$ cat src/rtl/multi_clk_div.sv
// rtl/multi_clk_div.sv - multi-channel programmable clock divider with per-channel strobe and square wave
// Optional feature macro: MULTI_CLK_DIV_SYNC_EN adds the iSync re-phase input.
module multi_clk_div #(
  parameter int Channels   = 4,
  parameter int Width      = 16,
  parameter int DefaultDiv = 2,
  localparam int ChanW     = (Channels > 1) ? $clog2(Channels) : 1
) (
  input  logic                iClk,
  input  logic                iRst,
  input  logic [Channels-1:0] iEnable,
  input  logic                iWrEn,
  input  logic [ChanW-1:0]    iWrChan,
  input  logic [Width-1:0]    iWrDiv,
`ifdef MULTI_CLK_DIV_SYNC_EN
  input  logic                iSync,
`endif
  output logic                oWrAck,
  output logic [Channels-1:0] oStrobe,
  output logic [Channels-1:0] oClk
);

  localparam logic [Width-1:0] ResetDiv = Width'(DefaultDiv);
  localparam logic [ChanW:0]   NumChan  = (ChanW + 1)'(Channels);

  logic wrValid;
  logic syncNow;

  // A write only counts when it addresses an existing channel
  assign wrValid = iWrEn && ({1'b0, iWrChan} < NumChan);

`ifdef MULTI_CLK_DIV_SYNC_EN
  assign syncNow = iSync;
`else
  assign syncNow = 1'b0;
`endif

  // Acknowledge accepted writes one cycle after the strobe
  always_ff @(posedge iClk or posedge iRst) begin
    if (iRst) begin
      oWrAck <= 1'b0;
    end else begin
      oWrAck <= wrValid;
    end
  end

  for (genvar n = 0; n < Channels; n++) begin : gChan
    logic [Width-1:0] count;
    logic [Width-1:0] divAct;
    logic [Width-1:0] divPend;
    logic             pending;
    logic             strobeR;
    logic             clkR;
    logic             wrHit;
    logic             clear;
    logic             halted;
    logic             termCnt;
    logic             xfer;

    // Decode this channel's write, terminal count and divisor hand-over point
    always_comb begin
      wrHit   = wrValid && (iWrChan == ChanW'(n));
      clear   = syncNow || !iEnable[n];
      halted  = (divAct == '0);
      termCnt = !clear && !halted && (count == divAct - 1'b1);
      xfer    = pending && (clear || halted || termCnt);
    end

    // Counter, strobe and square wave; new divisor only takes over at a period boundary
    always_ff @(posedge iClk or posedge iRst) begin
      if (iRst) begin
        count   <= '0;
        divAct  <= ResetDiv;
        divPend <= ResetDiv;
        pending <= 1'b0;
        strobeR <= 1'b0;
        clkR    <= 1'b0;
      end else begin
        if (wrHit) begin
          divPend <= iWrDiv;
        end
        if (xfer) begin
          divAct <= divPend;
        end
        pending <= wrHit || (pending && !xfer);
        if (clear) begin
          count   <= '0;
          strobeR <= 1'b0;
          clkR    <= 1'b0;
        end else begin
          clkR    <= clkR ^ strobeR;
          strobeR <= termCnt;
          if (halted || termCnt) begin
            count <= '0;
          end else begin
            count <= count + 1'b1;
          end
        end
      end
    end

    assign oStrobe[n] = strobeR;
    assign oClk[n]    = clkR;
  end

endmodule

$ cat config.mk
export PLATFORM = ihp-sg13g2
export DESIGN_NAME = multi_clk_div
export DESIGN_NICKNAME = d
export VERILOG_FILES = /design/src/rtl/multi_clk_div.sv
export SDC_FILE = /design/constraint.sdc
export NUM_CORES = 1
export LEC_CHECK = 0
export ABC_AREA = 1
export CORE_AREA = 20 20 193 196
export CTS_CLUSTER_SIZE = 5
export DETAILED_ROUTE_END_ITERATION = 12
export DIE_AREA = 0 0 213 216
export DONT_BUFFER_PORTS = 1
export PLACE_DENSITY = 0.84
export SLEW_MARGIN = 20
export SYNTH_ARGS = -nofsm -noshare
export SYNTH_HDL_FRONTEND = slang
export SYNTH_SLANG_ARGS = --single-unit
$ cat constraint.sdc
create_clock -name iClk -period 8.7 [get_ports iClk]
set_input_delay 0 -clock iClk [delete_from_list [all_inputs] [get_ports iClk]]
set_output_delay 0 -clock iClk [all_outputs]
set_load 0.02 [all_outputs]
$ cat ihp-sg13g2_excerpts/config.mk
# Some lines of ihp-sg13g2/config.mk
# A value set with ?= is a default, which the design's own settings replace.
export DONT_USE_CELLS += \
sg13g2_lgcp_1 \
sg13g2_sighold \
sg13g2_slgcp_1 \
sg13g2_dfrbp_2
export IO_PLACER_V ?= Metal2
export IO_PLACER_H ?= Metal3
export MIN_ROUTING_LAYER    ?= Metal2
export MAX_ROUTING_LAYER    ?= Metal5
$ cat ihp-sg13g2_excerpts/tech.lef
# Some lines of ihp-sg13g2/lef/sg13g2_tech.lef
LAYER Metal1
  TYPE ROUTING ;
  DIRECTION HORIZONTAL ;
  PITCH 0.42 ;
  WIDTH 0.16 ;
END Metal1
LAYER Metal2
  TYPE ROUTING ;
  DIRECTION VERTICAL ;
  PITCH 0.48 ;
  WIDTH 0.20 ;
END Metal2
LAYER Metal3
  TYPE ROUTING ;
  DIRECTION HORIZONTAL ;
  PITCH 0.42 ;
  WIDTH 0.20 ;
END Metal3
LAYER Metal4
  TYPE ROUTING ;
  DIRECTION VERTICAL ;
  PITCH 0.48 ;
  WIDTH 0.20 ;
END Metal4
LAYER Metal5
  TYPE ROUTING ;
  DIRECTION HORIZONTAL ;
  PITCH 0.42 ;
  WIDTH 0.20 ;
END Metal5
# Some lines of ihp-sg13g2/lef/sg13g2_stdcell.lef
SITE CoreSite
  CLASS CORE ;
  SIZE 0.48 BY 3.78 ;
END CoreSite
$ cat ihp-sg13g2_excerpts/setRC.tcl
# Some lines of ihp-sg13g2/setRC.tcl
# Resistance in kohm and capacitance in pF, per um of wire. Final timing uses extracted values instead.
set_layer_rc -layer Metal2 -resistance 2.53519E-03 -capacitance 1.69121E-04
set_layer_rc -layer Metal3 -resistance 1.54329E-03 -capacitance 1.82832E-04
set_layer_rc -layer Metal4 -resistance 6.31424E-04 -capacitance 1.66454E-04
set_layer_rc -layer Metal5 -resistance 6.84051E-04 -capacitance 8.57431E-05
set_wire_rc -signal -resistance 2.07259E-03 -capacitance 1.73072E-04
set_wire_rc -clock -resistance 2.48603E-03 -capacitance 1.44812E-04
$ cat ihp-sg13g2_excerpts/cells.lib
/* An excerpt, not the whole library; the values are those that the flow read. Cells: for some kinds
   of gate, the type with the most total area after synthesis (run 1). Some cells of the worst setup
   path after layout (run 1) are included. Delay tables are given for some arcs of that path, cut to
   the rows and columns near its slews and loads. Everything else is left out. */
/* ihp-sg13g2/lib/sg13g2_stdcell_typ_1p20V_25C.lib */
library (sg13g2_stdcell_typ_1p20V_25C) {
  delay_model : table_lookup;
  capacitive_load_unit (1,pf);
  leakage_power_unit : "1pW";
  time_unit : "1ns";
  voltage_unit : "1V";
  nom_temperature : 25;
  nom_voltage : 1.2;
  operating_conditions (sg13g2_stdcell_typ_1p20V_25C) {
    process : 1;
    temperature : 25;
    voltage : 1.2;
  }
  lu_table_template (TIMING_DELAY_7x7ds1) {
    variable_1 : input_net_transition;
    variable_2 : total_output_net_capacitance;
  }
  cell (sg13g2_buf_1) {
    area : 7.2576;
    pin (X) {
      direction : "output";
      function : "A";
      timing () {
        related_pin : "A";
        timing_sense : positive_unate;
        timing_type : combinational;
        cell_rise (TIMING_DELAY_7x7ds1) {
          index_1 ("0.0186, 0.0966, 0.174, 0.3294");
          index_2 ("0.0234, 0.039, 0.0648");
          values ( \
            "0.115315, 0.158891, 0.230819", \
            "0.149228, 0.192875, 0.26469", \
            "0.170779, 0.214343, 0.286279", \
            "0.202704, 0.246186, 0.317797" \
          );
        }
      }
    }
    pin (A) {
      direction : "input";
      capacitance : 0.00226339;
    }
  }
  cell (sg13g2_dfrbpq_1) {
    area : 48.9888;
    cell_leakage_power : 510.516;
    pin (Q) {
      direction : "output";
      function : "IQ";
    }
    pin (CLK) {
      direction : "input";
      capacitance : 0.00276968;
    }
    pin (D) {
      direction : "input";
      capacitance : 0.00141962;
    }
    pin (RESET_B) {
      direction : "input";
      capacitance : 0.00508666;
    }
    ff (IQ,IQN) {
      clear : "RESET_B'";
      clocked_on : "CLK";
      next_state : "D";
    }
  }
  cell (sg13g2_inv_1) {
    area : 5.4432;
    pin (Y) {
      direction : "output";
      function : "!(A)";
      timing () {
        related_pin : "A";
        timing_sense : negative_unate;
        timing_type : combinational;
        cell_fall (TIMING_DELAY_7x7ds1) {
          index_1 ("0.0966, 0.174");
          index_2 ("0.001, 0.0234");
          values ( \
            "0.0396842, 0.11785", \
            "0.0504068, 0.151895" \
          );
        }
      }
    }
    pin (A) {
      direction : "input";
      capacitance : 0.00286745;
    }
  }
  cell (sg13g2_nand2_1) {
    area : 7.2576;
    cell_leakage_power : 81.2456;
    pin (Y) {
      direction : "output";
      function : "!(A*B)";
    }
    pin (A) {
      direction : "input";
      capacitance : 0.00288593;
    }
    pin (B) {
      direction : "input";
      capacitance : 0.00297812;
    }
  }
  cell (sg13g2_nand2_2) {
    area : 10.8864;
    pin (Y) {
      direction : "output";
      function : "!(A*B)";
      timing () {
        related_pin : "A";
        timing_sense : negative_unate;
        timing_type : combinational;
        cell_rise (TIMING_DELAY_7x7ds1) {
          index_1 ("0.0186, 0.0966, 0.174");
          index_2 ("0.001, 0.0468");
          values ( \
            "0.0204448, 0.0866931", \
            "0.0389719, 0.129352", \
            "0.0479238, 0.162963" \
          );
        }
      }
    }
    pin (A) {
      direction : "input";
      capacitance : 0.00559162;
    }
    pin (B) {
      direction : "input";
      capacitance : 0.00571313;
    }
  }
  cell (sg13g2_nor2_1) {
    area : 7.2576;
    cell_leakage_power : 82.9235;
    pin (Y) {
      direction : "output";
      function : "!(A+B)";
      timing () {
        related_pin : "B";
        timing_sense : negative_unate;
        timing_type : combinational;
        cell_rise (TIMING_DELAY_7x7ds1) {
          index_1 ("0.0186, 0.0966, 0.174");
          index_2 ("0.001, 0.0234");
          values ( \
            "0.0354437, 0.167884", \
            "0.0583183, 0.203188", \
            "0.0706742, 0.236449" \
          );
        }
      }
    }
    pin (A) {
      direction : "input";
      capacitance : 0.00304068;
    }
    pin (B) {
      direction : "input";
      capacitance : 0.00291906;
    }
  }
  cell (sg13g2_xnor2_1) {
    area : 14.5152;
    cell_leakage_power : 194.767;
    pin (Y) {
      direction : "output";
      function : "!(A^B)";
      timing () {
        related_pin : "B";
        timing_sense : non_unate;
        timing_type : combinational;
        cell_rise (TIMING_DELAY_7x7ds1) {
          index_1 ("0.0186, 0.0966");
          index_2 ("0.001, 0.0234");
          values ( \
            "0.04714, 0.18021", \
            "0.0754391, 0.216223" \
          );
        }
      }
    }
    pin (A) {
      direction : "input";
      capacitance : 0.00562179;
    }
    pin (B) {
      direction : "input";
      capacitance : 0.00508831;
    }
  }
}
# Word level (Yosys, flattened, before mapping)

Cells that the tools add are included.

Register bits after elaboration: 205
Input port bits: 25
Output and inout port bits: 9
Word-level logic and storage cells: 113

Add/sub/neg operators: 8
Eq/ne operators: 7
Multiplexer cells: 16
Bitwise gates (word level): 4
Reduce and logical (&&, ||, !) cells: 53

Operators with widths:

| operator              | number |
|---|---|
| $mux 16               | 8 |
| $add 16x1->16 const B | 4 |
| $eq 16x16->1          | 4 |
| $logic_not 16->1      | 4 |
| $sub 16x1->16 const B | 4 |
| $logic_and 1x1->1     | 20 |
| $logic_or 1x1->1      | 16 |
| $logic_not 1->1       | 12 |
| $mux 1                | 8 |
| $eq 2x2->1 const B    | 2 |
| $xor 1x1->1           | 4 |
| $eq 2x1->1 const B    | 1 |
| $logic_not 2->1       | 1 |

# Logic depth before layout (Yosys ltp)

Gate-level depths: netlist (run 1).

Depth after elaboration: 9
Mapped depth: 23
Depth with buffers taken out: 22

# Worst setup path after synthesis (run 1)

OpenSTA, ideal clock, no wires.

Kind: reg-to-reg
Start point: register gChan[3].divAct[1]
End point: register gChan[3].divAct[1]
Library setup time: 0.118 ns
Arrival: 1.810 ns
Required time: 8.582 ns
Path slack: 6.772 ns
Stages on the path, launching flop included: 22
Buffers on the path: 2
Period minus slack after synthesis: 1.928 ns
Path through: dfrbpq_1 -> inv_4 -> nor3_2 -> nand4_1 -> nor2_2 -> nand2_2 -> nor2_2 -> nand2_2 -> nor2_2 -> nand3_1 -> nand2_1 -> nand2_1 -> xnor2_1 -> nand2_1 -> nor2_2 -> nand2_2 -> nand2_2 -> buf_8 -> nand2_2 -> buf_8 -> nand2_2 -> nand2_2

Longest elaborated chain between the ends: 6
Elaborated cells on any way between the ends: 9
Classes of those cells: add/sub: 1; eq/ne: 1; reduce/logical: 7

RTL lines:

| element                                               | RTL line | text |
|---|---|---|
| start: declaration                                    | 49       | `logic [Width-1:0] divAct;` |
| start signal: assignment                              | 73       | `divAct <= ResetDiv;` |
| start signal: assignment                              | 83       | `divAct <= divPend;` |
| branches (longest 4 deep; another with $sub 16x1->16) | -        |  |
| $logic_or 1x1->1 (*)                                  | 66       | `xfer = pending && (clear \|\| halted \|\| termCnt);` |
| $logic_and 1x1->1 (*)                                 | 66       |  |

Mark *: on every way between the ends.
A chain may end at the register's enable or synchronous reset.

# Worst setup path in the final report (run 1)

Start point: register gChan[0].divAct[1]
End point: register gChan[0].divAct[12]

Longest elaborated chain between the ends: 6
Elaborated cells on any way between the ends: 9
Classes of those cells: add/sub: 1; eq/ne: 1; reduce/logical: 7

RTL lines:

| element                                               | RTL line |
|---|---|
| start: declaration                                    | 49 |
| start signal: assignment                              | 73 |
| start signal: assignment                              | 83 |
| branches (longest 4 deep; another with $sub 16x1->16) | - |
| $logic_or 1x1->1 (*)                                  | 66 |
| $logic_and 1x1->1 (*)                                 | 66 |

Marks and branches as above.

# Use of the excerpt's cells after synthesis (run 1)

Instances and area:

| cell type                     | number | area of all instances (um2) |
|---|---|---|
| dfrbpq_1                      | 205    | 10042.7 |
| nand2_1                       | 333    | 2416.8 |
| nor2_1                        | 122    | 885.4 |
| xnor2_1                       | 56     | 812.9 |
| inv_1                         | 131    | 713.1 |
| nand2_2                       | 34     | 370.1 |
| buf_1                         | 25     | 181.4 |
| types not in the excerpt (23) | 363    | 3732.2 |
| total                         | 1269   | 19154.6 |

# Cell delays on the worst setup path of the routed design (run 1)

Loads are pin plus wire capacitance. Wire resistance can move a delay away from a plain table lookup.

Kind: reg-to-reg
Launch clock arrival: 0.3065 ns

Arc by arc:

| cell type | timing arc | transitions  | input wire delay (ns) | input slew (ns) | load capacitance (pF) | arc delay (ns) | arrival at the output (ns) |
|---|---|---|---|---|---|---|---|
| dfrbpq_1  | CLK to Q   | rise to rise | 0.0000                | 0.0225          | 0.0227                | 0.2214         | 0.5278 |
| inv_1     | A to Y     | rise to fall | 0.0002                | 0.0988          | 0.0103                | 0.0726         | 0.6006 |
| nor3_2    | C to Y     | fall to rise | 0.0002                | 0.0519          | 0.0128                | 0.1103         | 0.7110 |
| nand3_1   | A to Y     | rise to fall | 0.0001                | 0.1151          | 0.0123                | 0.1500         | 0.8611 |
| nor2_1    | B to Y     | fall to rise | 0.0001                | 0.1315          | 0.0054                | 0.0944         | 0.9556 |
| nand2b_1  | B to Y     | rise to fall | 0.0000                | 0.0796          | 0.0139                | 0.1158         | 1.0715 |
| nor2_2    | B to Y     | fall to rise | 0.0001                | 0.0950          | 0.0107                | 0.0865         | 1.1581 |
| nand4_1   | A to Y     | rise to fall | 0.0001                | 0.0712          | 0.0255                | 0.2748         | 1.4330 |
| nor2b_2   | A to Y     | fall to rise | 0.0004                | 0.3013          | 0.0213                | 0.1664         | 1.5998 |
| nand3_1   | A to Y     | rise to fall | 0.0004                | 0.1444          | 0.0134                | 0.1678         | 1.7680 |
| nand2_1   | A to Y     | fall to rise | 0.0001                | 0.1477          | 0.0054                | 0.0705         | 1.8386 |
| nand2_1   | A to Y     | rise to fall | 0.0000                | 0.0545          | 0.0061                | 0.0640         | 1.9026 |
| xnor2_1   | B to Y     | fall to rise | 0.0000                | 0.0509          | 0.0074                | 0.0980         | 2.0006 |
| nand3_1   | B to Y     | rise to fall | 0.0000                | 0.0929          | 0.0062                | 0.1113         | 2.1120 |
| nand2_2   | A to Y     | fall to rise | 0.0000                | 0.0834          | 0.0430                | 0.1142         | 2.2262 |
| buf_1     | A to X     | rise to rise | 0.0013                | 0.1068          | 0.0258                | 0.1585         | 2.3860 |
| buf_1     | A to X     | rise to rise | 0.0002                | 0.1114          | 0.0373                | 0.1920         | 2.5782 |
| nand3_1   | A to Y     | rise to fall | 0.0003                | 0.1576          | 0.0069                | 0.1248         | 2.7032 |
| nand2_1   | B to Y     | fall to rise | 0.0001                | 0.0982          | 0.0036                | 0.0619         | 2.7652 |

Arrival: 2.7652 ns
Required time: 8.8868 ns
Path slack: 6.1215 ns

==> run summary, run 1 <==
Max Slew Vio Count: 0
Most used DFF post-synth: dfrbpq_1
Worst-path clk slew: 0.02 ns
Gate Count Post-Synth: 1269
Remaining DRCs: 0
Critical Path End Type: flip-flop
CP Class: reg2reg
Sequential share of the synthesized area: 52.4%
H-tree depth: 3
Clock sinks: 205
Maximum clock rate: 0.388 GHz
Diodes inserted: 0
Antenna Violating Nets Remaining: 0
DP Wirelength: 21.6 mm
Vias per inst: 6.22
Largest net degree at the start of global routing: 9
Routed Wire Length: 32.9 mm
Yosys top cell area share: 52.4%
Tapcell count: 0
Xor and xnor area share after synthesis: 4.93%
Leakage Power: 0.649 uW
Status: completed
Unique masters post-synth: 30
IO Pins: 34
Total gr overflow: 0
Die H: 216 um
Multiplexer share of the synthesized area: 0%
Power Dens Cells: 144 mW/mm^2
Area growth syn-to-layout: 14.0%
Max-fanout violation count: 0
Die X: 213 um
Initial Utilization: 65.2%
Pwr Total: 3140 uW
Worst-Skew Late Latency: 0.32 ns
CP arrival: 2.77 ns
Simple-Gate Fraction of Synth Area: 31.0%
Initial antenna violation count: 0
Final period utilization: 29.6%
Share of layout cells above drive strength 1: 7.99%
GR Util All Layers: 9.62%
Yosys warning total: 1
Synthesized area: 0.0192 mm^2
Final setup fails: 0
First-pass GRT wire length: 53.5 mm
Metal4 Usage GRT: 0.889%
Slew @ Worst Pin: 0.368 ns
Final Hold Vio Count: 0
Row count: 45
Yosys reg bits: 205
Peak VDD IR: 1.99 mV
Top cells by area, synth: dfrbpq_1, nand2_1, nand3_1
Placed cell areas: 0.0191 mm^2
Rel. slew slack: 85.3%
Via count: 8564
Final Util: 74.3%
Fin Clk Skew: 0.0104 ns
Fin area: 0.0218 mm^2
Post-synthesis compound-gate area fraction: 4.32%
Nets: 1397
Syn Nets: 1294
Main combinational cell family by area after synthesis: simple AND/OR/NAND/NOR gates
Required @ worst endpoint: 8.89 ns
DIE AREA: 0.0460 mm^2
Reported max-cap violation count: 0
Metal3 Use GR: 13.5%
Synthesized area per cell: 15.1 um^2
CP startpoint kind: flip-flop
CORE AREA: 0.0294 mm^2
Min cycle time layout: 2.58 ns
RSZ-0062 raised after global routing: false
Worst hold path type: in2async
Vias in the first global route: 8426
CP max FO: 8
Final setup TNS: 0 ns
Leading area contributor after synthesis: dfrbpq_1
Post-CTS Setup Inserts: 0
Drt pass-1 iters: 5
Num CTS Buffers: 50
Most Crowded Layer GR: Metal2
Initial drt markers: 428
Max clock buf depth: 3
RePlAce Congestion: 0.477
Port bufs: 0
TritonCTS clock tree: built
Grt Metal2 use: 25.4%
WL per Instance: 23.9 um
Root Driver: buf_8
## area by class of cell
class	count	area [um^2]
fillers	1158	7550
inverters	133	735
multi-input cells	878	7700
clock buffers	57	2390
flip-flops and latches	205	10000
repair buffers	104	973
## synth_stat cells (all sizes together) (2+ instances only)
cell	number
nand2	367
dfrbpq	205
inv	133
nor2	130
nand3	104
o21ai	77
nor3	70
xnor2	56
buf	53
nor2b	14
nand4	12
a21oi	10
nand2b	9
xor2	9
nand3b	7
nor4	5
a21o	3
and2	2
and3	2
## kinds of logic (layout without fill, tap and decap cells)
logic type,count (synthesis),in the layout
xor+xnor,65,65
flops,205,205
buf+inv,186,294
simple gates,723,723
compound gates,90,90
## cell usage in the layout (no fill, tap or decap)
cell and n:
a21o_1 3, a21oi_1 10, and2_1 2, and3_1 2
buf_1 80, buf_16 48, buf_8 9, dfrbpq_1 205
dlygate4sd3_1 24, inv_1 131, inv_4 2, nand2_1 333
nand2_2 34, nand2b_1 8, nand2b_2 1, nand3_1 104
nand3b_1 7, nand4_1 12, nor2_1 122, nor2_2 8
nor2b_1 13, nor2b_2 1, nor3_1 65, nor3_2 5
nor4_1 4, nor4_2 1, o21ai_1 77, or2_2 1
xnor2_1 56, xor2_1 9
## registers in the layout (all words and copies together) (netlist names)
| signal | count |
|---|---|
| gChan.count | 64 |
| gChan.divAct | 64 |
| gChan.divPend | 64 |
| gChan.clkR | 4 |
| gChan.pending | 4 |
| gChan.strobeR | 4 |
| oWrAck | 1 |
## per-stage QoR
step | std cells | hold slack (ns) | setup WS, ns
after floorplan | 1269 | 0.0322 | 5.02
after global placement | 1296 | 0.0331 | 6.35
after detailed placement | 1296 | 0.0333 | 6.18
after CTS | 1377 | 0.0154 | 6.13
after global routing | 1377 | 0.0275 | 5.79
final | 1377 | 0.00955 | 6.12
## timing repair
action,4_1_cts,5_1_grt
resized for setup,0,0
hold endpoints to repair,78,0
hold buffers,24,0
## layer usage
metal   routed length [um]  up-vias  part of all wire (%)
Metal5                   2        -                0.0061
Metal2               18000     3875                    55
Metal4                2200        4                   6.7
Metal1                   -     4396                     -
Metal3               12700      289                    38
## where the power goes
part / switching [uW] / total [uW] / internal, uW
clock network: 348 / 1220 / 870
registers: 84.5 / 1550 / 1470
logic: 217 / 369 / 152
total: 650 / 3140 / 2490
## critical path, stage by stage (launching register included)
cell      delay, ns
dfrbpq_1       0.22
inv_1          0.07
nor3_2         0.11
nand3_1        0.15
nor2_1         0.09
nand2b_1       0.12
nor2_2         0.09
nand4_1        0.27
nor2b_2        0.17
nand3_1        0.17
nand2_1        0.07
nand2_1        0.06
xnor2_1        0.10
nand3_1        0.11
nand2_2        0.11
buf_1          0.16
buf_1          0.19
nand3_1        0.12
nand2_1        0.06
## path summary, 6_finish.rpt
check                                   start                  end  slack [ns]  depth (start not counted)
max                        gChan[0].divAct[1]  gChan[0].divAct[12]        6.12                         18
min                                      iRst  gChan[3].divPend[8]        0.01                          1
max reg2reg                gChan[0].divAct[1]  gChan[0].divAct[12]        6.12                         18
min reg2reg                 gChan[0].count[0]    gChan[0].count[0]        0.28                          1
max in group asynchronous                iRst    gChan[0].count[5]        7.62                          5
min in group iClk                  iEnable[3]  gChan[3].divAct[13]        0.09                          4
No activity file was read; power rests on OpenSTA's default activity.
==> inputs of run 2 (changes only) <==
--- a/config.mk
+++ b/config.mk
@@ -5,13 +5,13 @@
 export SDC_FILE = /design/constraint.sdc
 export NUM_CORES = 1
 export LEC_CHECK = 0
-export ABC_AREA = 1
-export CORE_AREA = 20 20 193 196
+export ABC_AREA = 0
+export CORE_AREA = 20 20 210 213
 export CTS_CLUSTER_SIZE = 5
 export DETAILED_ROUTE_END_ITERATION = 12
-export DIE_AREA = 0 0 213 216
+export DIE_AREA = 0 0 230 233
 export DONT_BUFFER_PORTS = 1
-export PLACE_DENSITY = 0.84
+export PLACE_DENSITY = 0.78
 export SLEW_MARGIN = 20
 export SYNTH_ARGS = -nofsm -noshare
 export SYNTH_HDL_FRONTEND = slang
==> constraint.sdc (replaced) <==
create_clock -name iClk -period 2.1 [get_ports iClk]
set_input_delay 0 -clock iClk [delete_from_list [all_inputs] [get_ports iClk]]
set_output_delay 0 -clock iClk [all_outputs]
set_load 0.02 [all_outputs]
==> run summary, run 2 <==
Critical Path End Type: flip-flop
Power Dens Cells: 576 mW/mm^2 (+300%)
Synthesized area per cell: 18.0 um^2 (+19%)
Min cycle time layout: 2.02 ns (-0.556 ns)
DP Wirelength: 23.4 mm (+8.4%)
Max Slew Vio Count: 0 (unchanged)
GR Util All Layers: 8.19% (-1.4 points)
Fin Clk Skew: 0.00738 ns (-0.00304 ns)
WL per Instance: 27.6 um (+15%)
Vias in the first global route: 8259 (-2.0%)
Most frequent cells in the layout: dfrbpq_1, mux2_1, nor2_1
Rel. slew slack: 80.7% (-4.6 points)
WHS: 0.0602 ns (+0.0506 ns)
Pwr Total: 13200 uW (+320%)
Antenna Violating Nets Remaining: 0 (unchanged)
Routed Wire Length: 33.2 mm (+0.72%)
Peak VDD IR: 6.61 mV (+230%)
Tapcell count: 0 (unchanged)
Synthesized area: 0.0202 mm^2 (+5.5%)
Worst hold path startpoint: iWrChan[1]
H-tree depth: 3 (unchanged)
Most frequent cell after synthesis: dfrbpq_1
Post-synth top cells: dfrbpq_1, mux2_1, nor2_1, buf_1, nand2_1
IO Pins: 34 (unchanged)
Leading area contributor after synthesis: dfrbpq_1
Initial antenna violation count: 0 (unchanged)
Drt pass-1 iters: 4 (-1)
CP startpoint kind: flip-flop
Num CTS Buffers: 50 (unchanged)
Gate Count Post-Synth: 1126 (-11%)
Final period utilization: 96.3% (+67 points)
CP arrival: 2.21 ns (-0.56 ns)
Worst-path clk slew: 0.02 ns (about the same)
Largest net degree at the start of global routing: 17 (+8)
Yosys top cell area share: 49.7% (-2.7 points)
Yosys warning total: 1 (unchanged)
Maximum clock rate: 0.494 GHz (+27%)
Die H: 233 um (+7.9%)
Remaining DRCs: 0 (unchanged)
Crit path largest cell delay: 0.20 ns (-0.07 ns)
First-pass GRT wire length: 53.2 mm (-0.52%)
Share of layout cells above drive strength 1: 7.90% (-0.091 points)
Die X: 230 um (+8.0%)
Syn Nets: 1151 (-11%)
CP max FO: 7 (-1)
CORE AREA: 0.0358 mm^2 (+22%)
Crit path max-delay cell type: nor4_1
Required @ worst endpoint: 2.29 ns (-6.60 ns)
Combinational Power Share: 12.3% (+0.5 points)
Worst-Skew Late Latency: 0.31 ns (about the same)
Initial Utilization: 56.4% (-8.8 points)
Final setup fails: 0 (unchanged)
Yosys reg bits: 205 (unchanged)
Clock network power share: 37.8% (-1.0 points)
Worst hold path type: in2reg
Commonest non-fill, non-tap cell in the layout: dfrbpq_1
Biggest regs: gChan.count: 64 flops, gChan.divAct: 64 flops, gChan.divPend: 64 flops
Diodes inserted: 0 (unchanged)
Clock sinks: 205 (unchanged)
Max clock buf depth: 3 (unchanged)
Nets: 1223 (-12%)
RePlAce Congestion: 0.486 (+1.9%)
Unique masters post-synth: 33 (+10%)
Critical Path Source: gChan[0].divAct[4]
DIE AREA: 0.0536 mm^2 (+16%)
Final setup TNS: 0 ns (unchanged)
Initial drt markers: 405 (-5.4%)
CP Class: reg2reg
Status: completed
Filler instances: 1605 (+39%)
Sw Share: 19.9% (-0.81 points)
Cell Int Power: 10600 uW (+330%)
Dpl ws: 0.0233 ns (-6.16 ns)
Max-fanout violation count: 0 (unchanged)
Vias per inst: 6.75 (+8.5%)
Top cells by area, synth: dfrbpq_1, mux2_1, xnor2_1
TritonCTS clock tree: built
Worst Setup Slack, final: 0.0775 ns (-6.04 ns)
Via count: 8121 (-5.2%)
Most used DFF post-synth: dfrbpq_1
Reported max-cap violation count: 0 (unchanged)
Port bufs: 0 (unchanged)
Worst r2r src: gChan[0].divAct[4]
Leakage Power: 0.994 uW (+53%)
Area growth syn-to-layout: 13.6%
Part of the power in registers: 49.8% (+0.4 points)
Total gr overflow: 0 (unchanged)
Row count: 50 (+11%)
Worst-path cell chain: nor4_1 -> nand4_1 -> nor4_1 -> mux2_1 -> nor4_1 -> nand4_1 -> o21ai_1 -> buf_4 -> buf_1 -> mux2_1
Slew @ Worst Pin: 0.484 ns (+0.116 ns)
Net Switching: 2630 uW (+300%)
Root Driver: buf_8
Sequential share of the synthesized area: 49.7% (-2.7 points)
Final Hold Vio Count: 0 (unchanged)
Most common cell on crit path: nor4_1
-- run 2: final cells by class --
| cell class | instances | area (um^2) | share of cell area, % |
|---|---|---|---|
| clock buffer | 57 | 2390 | 10.4 |
| inverter | 35 | 192 | 0.838 |
| multi-input combinational | 781 | 9070 | 39.5 |
| sequential | 205 | 10000 | 43.7 |
| timing repair buffer | 125 | 1270 | 5.52 |
-- run 2: cell families after synthesis --
| group | count (synthesis) | synth area share (%) |
|---|---|---|
| flops | 205 | 49.7 |
| compound gates | 98 | 4.98 |
| xor+xnor | 103 | 7.40 |
| buf+inv | 140 | 5.75 |
| simple gates | 453 | 20.8 |
| mux | 127 | 11.4 |
-- run 2: timing repair --
item	CTS	global route
hold buffers	24	0
endpoints found under the setup margin	13	60
endpoints found under the hold margin	103	0
pin swaps	1	4
setup buffers	1	4
gates resized for setup	0	9
-- run 2: metal layers --
| layer | routed length [um] | up-vias | track usage, % |
|---|---|---|---|
| Metal1 | - | 4175 | - |
| Metal2 | 17700 | 3749 | 20.5 |
| Metal3 | 14300 | 195 | 12.9 |
| Metal4 | 1140 | 2 | 0.0646 |
| Metal5 | 4 | - | 0 |
-- run 2: critical path: cells and delay by family (launching register included) --
| kind | cells | cell delay, ns |
|---|---|---|
| compound gates | 1 | 0.17 |
| buf+inv | 2 | 0.30 |
| flops | 1 | 0.18 |
| mux | 2 | 0.38 |
| simple gates | 5 | 0.87 |
-- run 2: metrics by stage --
step	cells	cell area (um^2)	util [%]
floorplan	1126	20200	-
global placement	1114	20000	55.9
detailed placement	1114	20000	55.9
CTS	1196	22800	63.7
global route	1203	23000	64.1
finish	1203	23000	64.1
-- run 2: worst paths after layout --
path                                        to  slack, ns  depth (start not counted)
max in group asynchronous   gChan[0].count[14]       1.00                          5
max reg2reg                gChan[0].divAct[13]       0.08                         10
min reg2reg                gChan[3].divAct[13]       0.31                          2
min in group asynchronous  gChan[3].divPend[5]       0.29                          2
min                        gChan[3].divPend[1]       0.06                          3
max                        gChan[0].divAct[13]       0.08                         10
-- run 2: power by group through the flow --
stage	logic (uW)	clock network (uW)	registers (uW)
2_1_floorplan	1420	0	6380
3_3_place_gp	1460	0	6580
5_1_grt	1790	5190	6660
3_5_place_dp	1520	0	6610
6_report	1630	5000	6590
4_1_cts	1590	5030	6580
==> inputs of run 3 (changes only) <==
--- a/config.mk
+++ b/config.mk
@@ -6,12 +6,12 @@
 export NUM_CORES = 1
 export LEC_CHECK = 0
 export ABC_AREA = 0
-export CORE_AREA = 20 20 210 213
+export CORE_AREA = 20 20 198 201
 export CTS_CLUSTER_SIZE = 5
 export DETAILED_ROUTE_END_ITERATION = 12
-export DIE_AREA = 0 0 230 233
+export DIE_AREA = 0 0 218 221
 export DONT_BUFFER_PORTS = 1
-export PLACE_DENSITY = 0.78
+export PLACE_DENSITY = 0.84
 export SLEW_MARGIN = 20
 export SYNTH_ARGS = -nofsm -noshare
 export SYNTH_HDL_FRONTEND = slang
==> constraint.sdc (replaced) <==
create_clock -name iClk -period 2.35 [get_ports iClk]
set_input_delay 0 -clock iClk [delete_from_list [all_inputs] [get_ports iClk]]
set_output_delay 0 -clock iClk [all_outputs]
set_load 0.02 [all_outputs]
==> run summary, run 3 (synthesized netlist as in run 2, its figures left out) <==
Total gr overflow: 0 (unchanged)
Via count: 8099 (-0.27%)
Root Driver: buf_8
CP Class: reg2reg
DIE AREA: 0.0482 mm^2 (-10%)
Vias per inst: 6.88 (+1.8%)
Fin area: 0.0226 mm^2 (-1.5%)
Crit path max-delay cell type: or4_1
Rel. slew slack: 82.6% (+1.9 points)
Critical Path End Type: flip-flop
Metal4 Usage GRT: 0.130% (+0.065 points)
Min cycle time layout: 2.24 ns (+0.221 ns)
Worst-path cell chain: nand2b_1 -> or4_1 -> nor4_1 -> a221oi_1 -> nor4_1 -> nand4_1 -> nand2_1 -> buf_2 -> mux2_1
Worst hold path startpoint: iWrChan[0]
Routed Wire Length: 34.2 mm (+3.1%)
Critical Path Source: gChan[1].divAct[1]
Placed cell areas: 0.0198 mm^2 (-1.2%)
Most common cell on crit path: nor4_1
CP max FO: 8 (+1)
Power Dens Cells: 522 mW/mm^2 (-9.5%)
Initial Utilization: 64.1% (+7.7 points)
Area growth syn-to-layout: 11.9%
Max-fanout violation count: 0 (unchanged)
DP Wirelength: 23.3 mm (-0.52%)
Worst-Skew Late Latency: 0.31 ns (about the same)
Final Hold Vio Count: 0 (unchanged)
Status: completed
Initial drt markers: 421 (+4.0%)
Tapcell count: 0 (unchanged)
Clock sinks: 205 (unchanged)
Leakage Power: 0.750 uW (-25%)
Share of layout cells above drive strength 1: 6.28% (-1.6 points)
Commonest non-fill, non-tap cell in the layout: dfrbpq_1
Reported max-cap violation count: 0 (unchanged)
Max Slew Vio Count: 0 (unchanged)
Remaining DRCs: 0 (unchanged)
WL Metal2: 18.8 mm (+6.1%)
Max clock buf depth: 3 (unchanged)
GR Util All Layers: 9.39% (+1.2 points)
Die H: 221 um (-5.2%)
H-tree depth: 3 (unchanged)
Row count: 47 (-6.0%)
Filler instances: 1247 (-22%)
Die X: 218 um (-5.2%)
Grt Metal2 use: 25.2% (+4.7 points)
Final setup fails: 0 (unchanged)
CORE AREA: 0.0316 mm^2 (-12%)
Metal4 routed WL: 1.14 mm (about the same)
WHS: 0.0481 ns (-0.0120 ns)
Flip-flop and latch area: 0.0100 mm^2 (unchanged)
Maximum clock rate: 0.446 GHz (-9.9%)
Drt pass-1 iters: 5 (+1)
Port bufs: 0 (unchanged)
Final period utilization: 95.5% (-0.84 points)
Fin Clk Skew: 0.00577 ns (-0.00162 ns)
Peak VDD IR: 6.42 mV (-3.0%)
Worst r2r src: gChan[1].divAct[1]
First-pass GRT wire length: 54.0 mm (+1.5%)
CP arrival: 2.43 ns (+0.22 ns)
Vias in the first global route: 8009 (-3.0%)
TritonCTS clock tree: built
Slew @ Worst Pin: 0.435 ns (-0.0485 ns)
Diodes inserted: 0 (unchanged)
Crit path largest cell delay: 0.30 ns (+0.10 ns)
Metal3 wire length: 14.2 mm (-0.42%)
Area of the multi-input gates: 0.00901 mm^2 (-0.72%)
WL per Instance: 29.0 um (+5.3%)
Metal3 Use GR: 13.7% (+0.79 points)
Num CTS Buffers: 50 (unchanged)
Antenna Violating Nets Remaining: 0 (unchanged)
Final Util: 71.7% (+7.6 points)
Required @ worst endpoint: 2.54 ns (+0.25 ns)
Worst hold path type: in2reg
Final setup TNS: 0 ns (unchanged)
Worst-path clk slew: 0.02 ns (about the same)
RePlAce Congestion: 0.498 (+2.4%)
Most frequent cells in the layout: dfrbpq_1, mux2_1, nor2_1
Largest net degree at the start of global routing: 18 (+1)
RSZ-0062 raised after global routing: false
Nets: 1198 (-2.0%)
Post-CTS Setup Inserts: 0 (-1)
IO Pins: 34 (unchanged)
Most Crowded Layer GR: Metal2
Biggest regs: gChan.count: 64 flops, gChan.divAct: 64 flops, gChan.divPend: 64 flops
Initial antenna violation count: 0 (unchanged)
CP startpoint kind: flip-flop
-- run 3: cell count changes in the layout (fill, tap and decap cells not counted), sizes merged --
cell         change
dlygate4sd3      +1
buf             -26
-- run 3: area by class of cell --
class | count | area share [%]
Sequential cell | 205 | 44.4
Multi-Input combinational cell | 781 | 39.8
Clock buffer | 57 | 10.6
Timing Repair Buffer | 100 | 4.34
Inverter | 35 | 0.851
-- run 3: per-stage QoR --
stage / power [uW] / setup slack (ns) / std cells
final: 11800 / 0.106 / 1178
after global routing: 12100 / 0.00481 / 1178
after CTS: 11800 / 0.155 / 1176
after detailed placement: 7220 / 0.160 / 1094
after global placement: 7140 / 0.279 / 1094
after floorplan: 6970 / 0.379 / 1126
-- run 3: power breakdown --
| part | total (uW) | switching, uW | internal (uW) |
|---|---|---|---|
| registers | 5940 | 478 | 5460 |
| logic | 1370 | 632 | 740 |
| clock network | 4480 | 1260 | 3220 |
| total | 11800 | 2370 | 9430 |
-- run 3: critical path: cells and delay by family (launching register included) --
| kind | cells | cell delay (ns) |
|---|---|---|
| mux | 1 | 0.19 |
| simple gates | 6 | 1.42 |
| compound gates | 1 | 0.08 |
| flops | 1 | 0.22 |
| buf+inv | 1 | 0.21 |
-- run 3: path summary, 6_finish.rpt --
kind | endpoint | slack (ns) | depth (start not counted)
hold reg to reg | gChan[3].divAct[15] | 0.30 | 2
setup reg to reg | gChan[1].divAct[5] | 0.11 | 9
max in group asynchronous | gChan[3].divAct[12] | 1.21 | 6
hold / removal | gChan[3].divPend[6] | 0.05 | 2
setup / recovery | gChan[1].divAct[5] | 0.11 | 9
min in group asynchronous | gChan[2].divPend[9] | 0.27 | 2
-- run 3: per-layer routing --
layer / up-vias / share of wire [%]
Metal1: 4135 / -
Metal2: 3718 / 55
Metal3: 246 / 42
Metal4: 0 / 3.3
Metal5: - / 0
-- run 3: what timing repair did --
item | CTS | global route
endpoints found under the hold margin | 104 | 0
resized for setup | 0 | 1
hold buffers | 25 | 0
endpoints found under the setup margin | 0 | 1
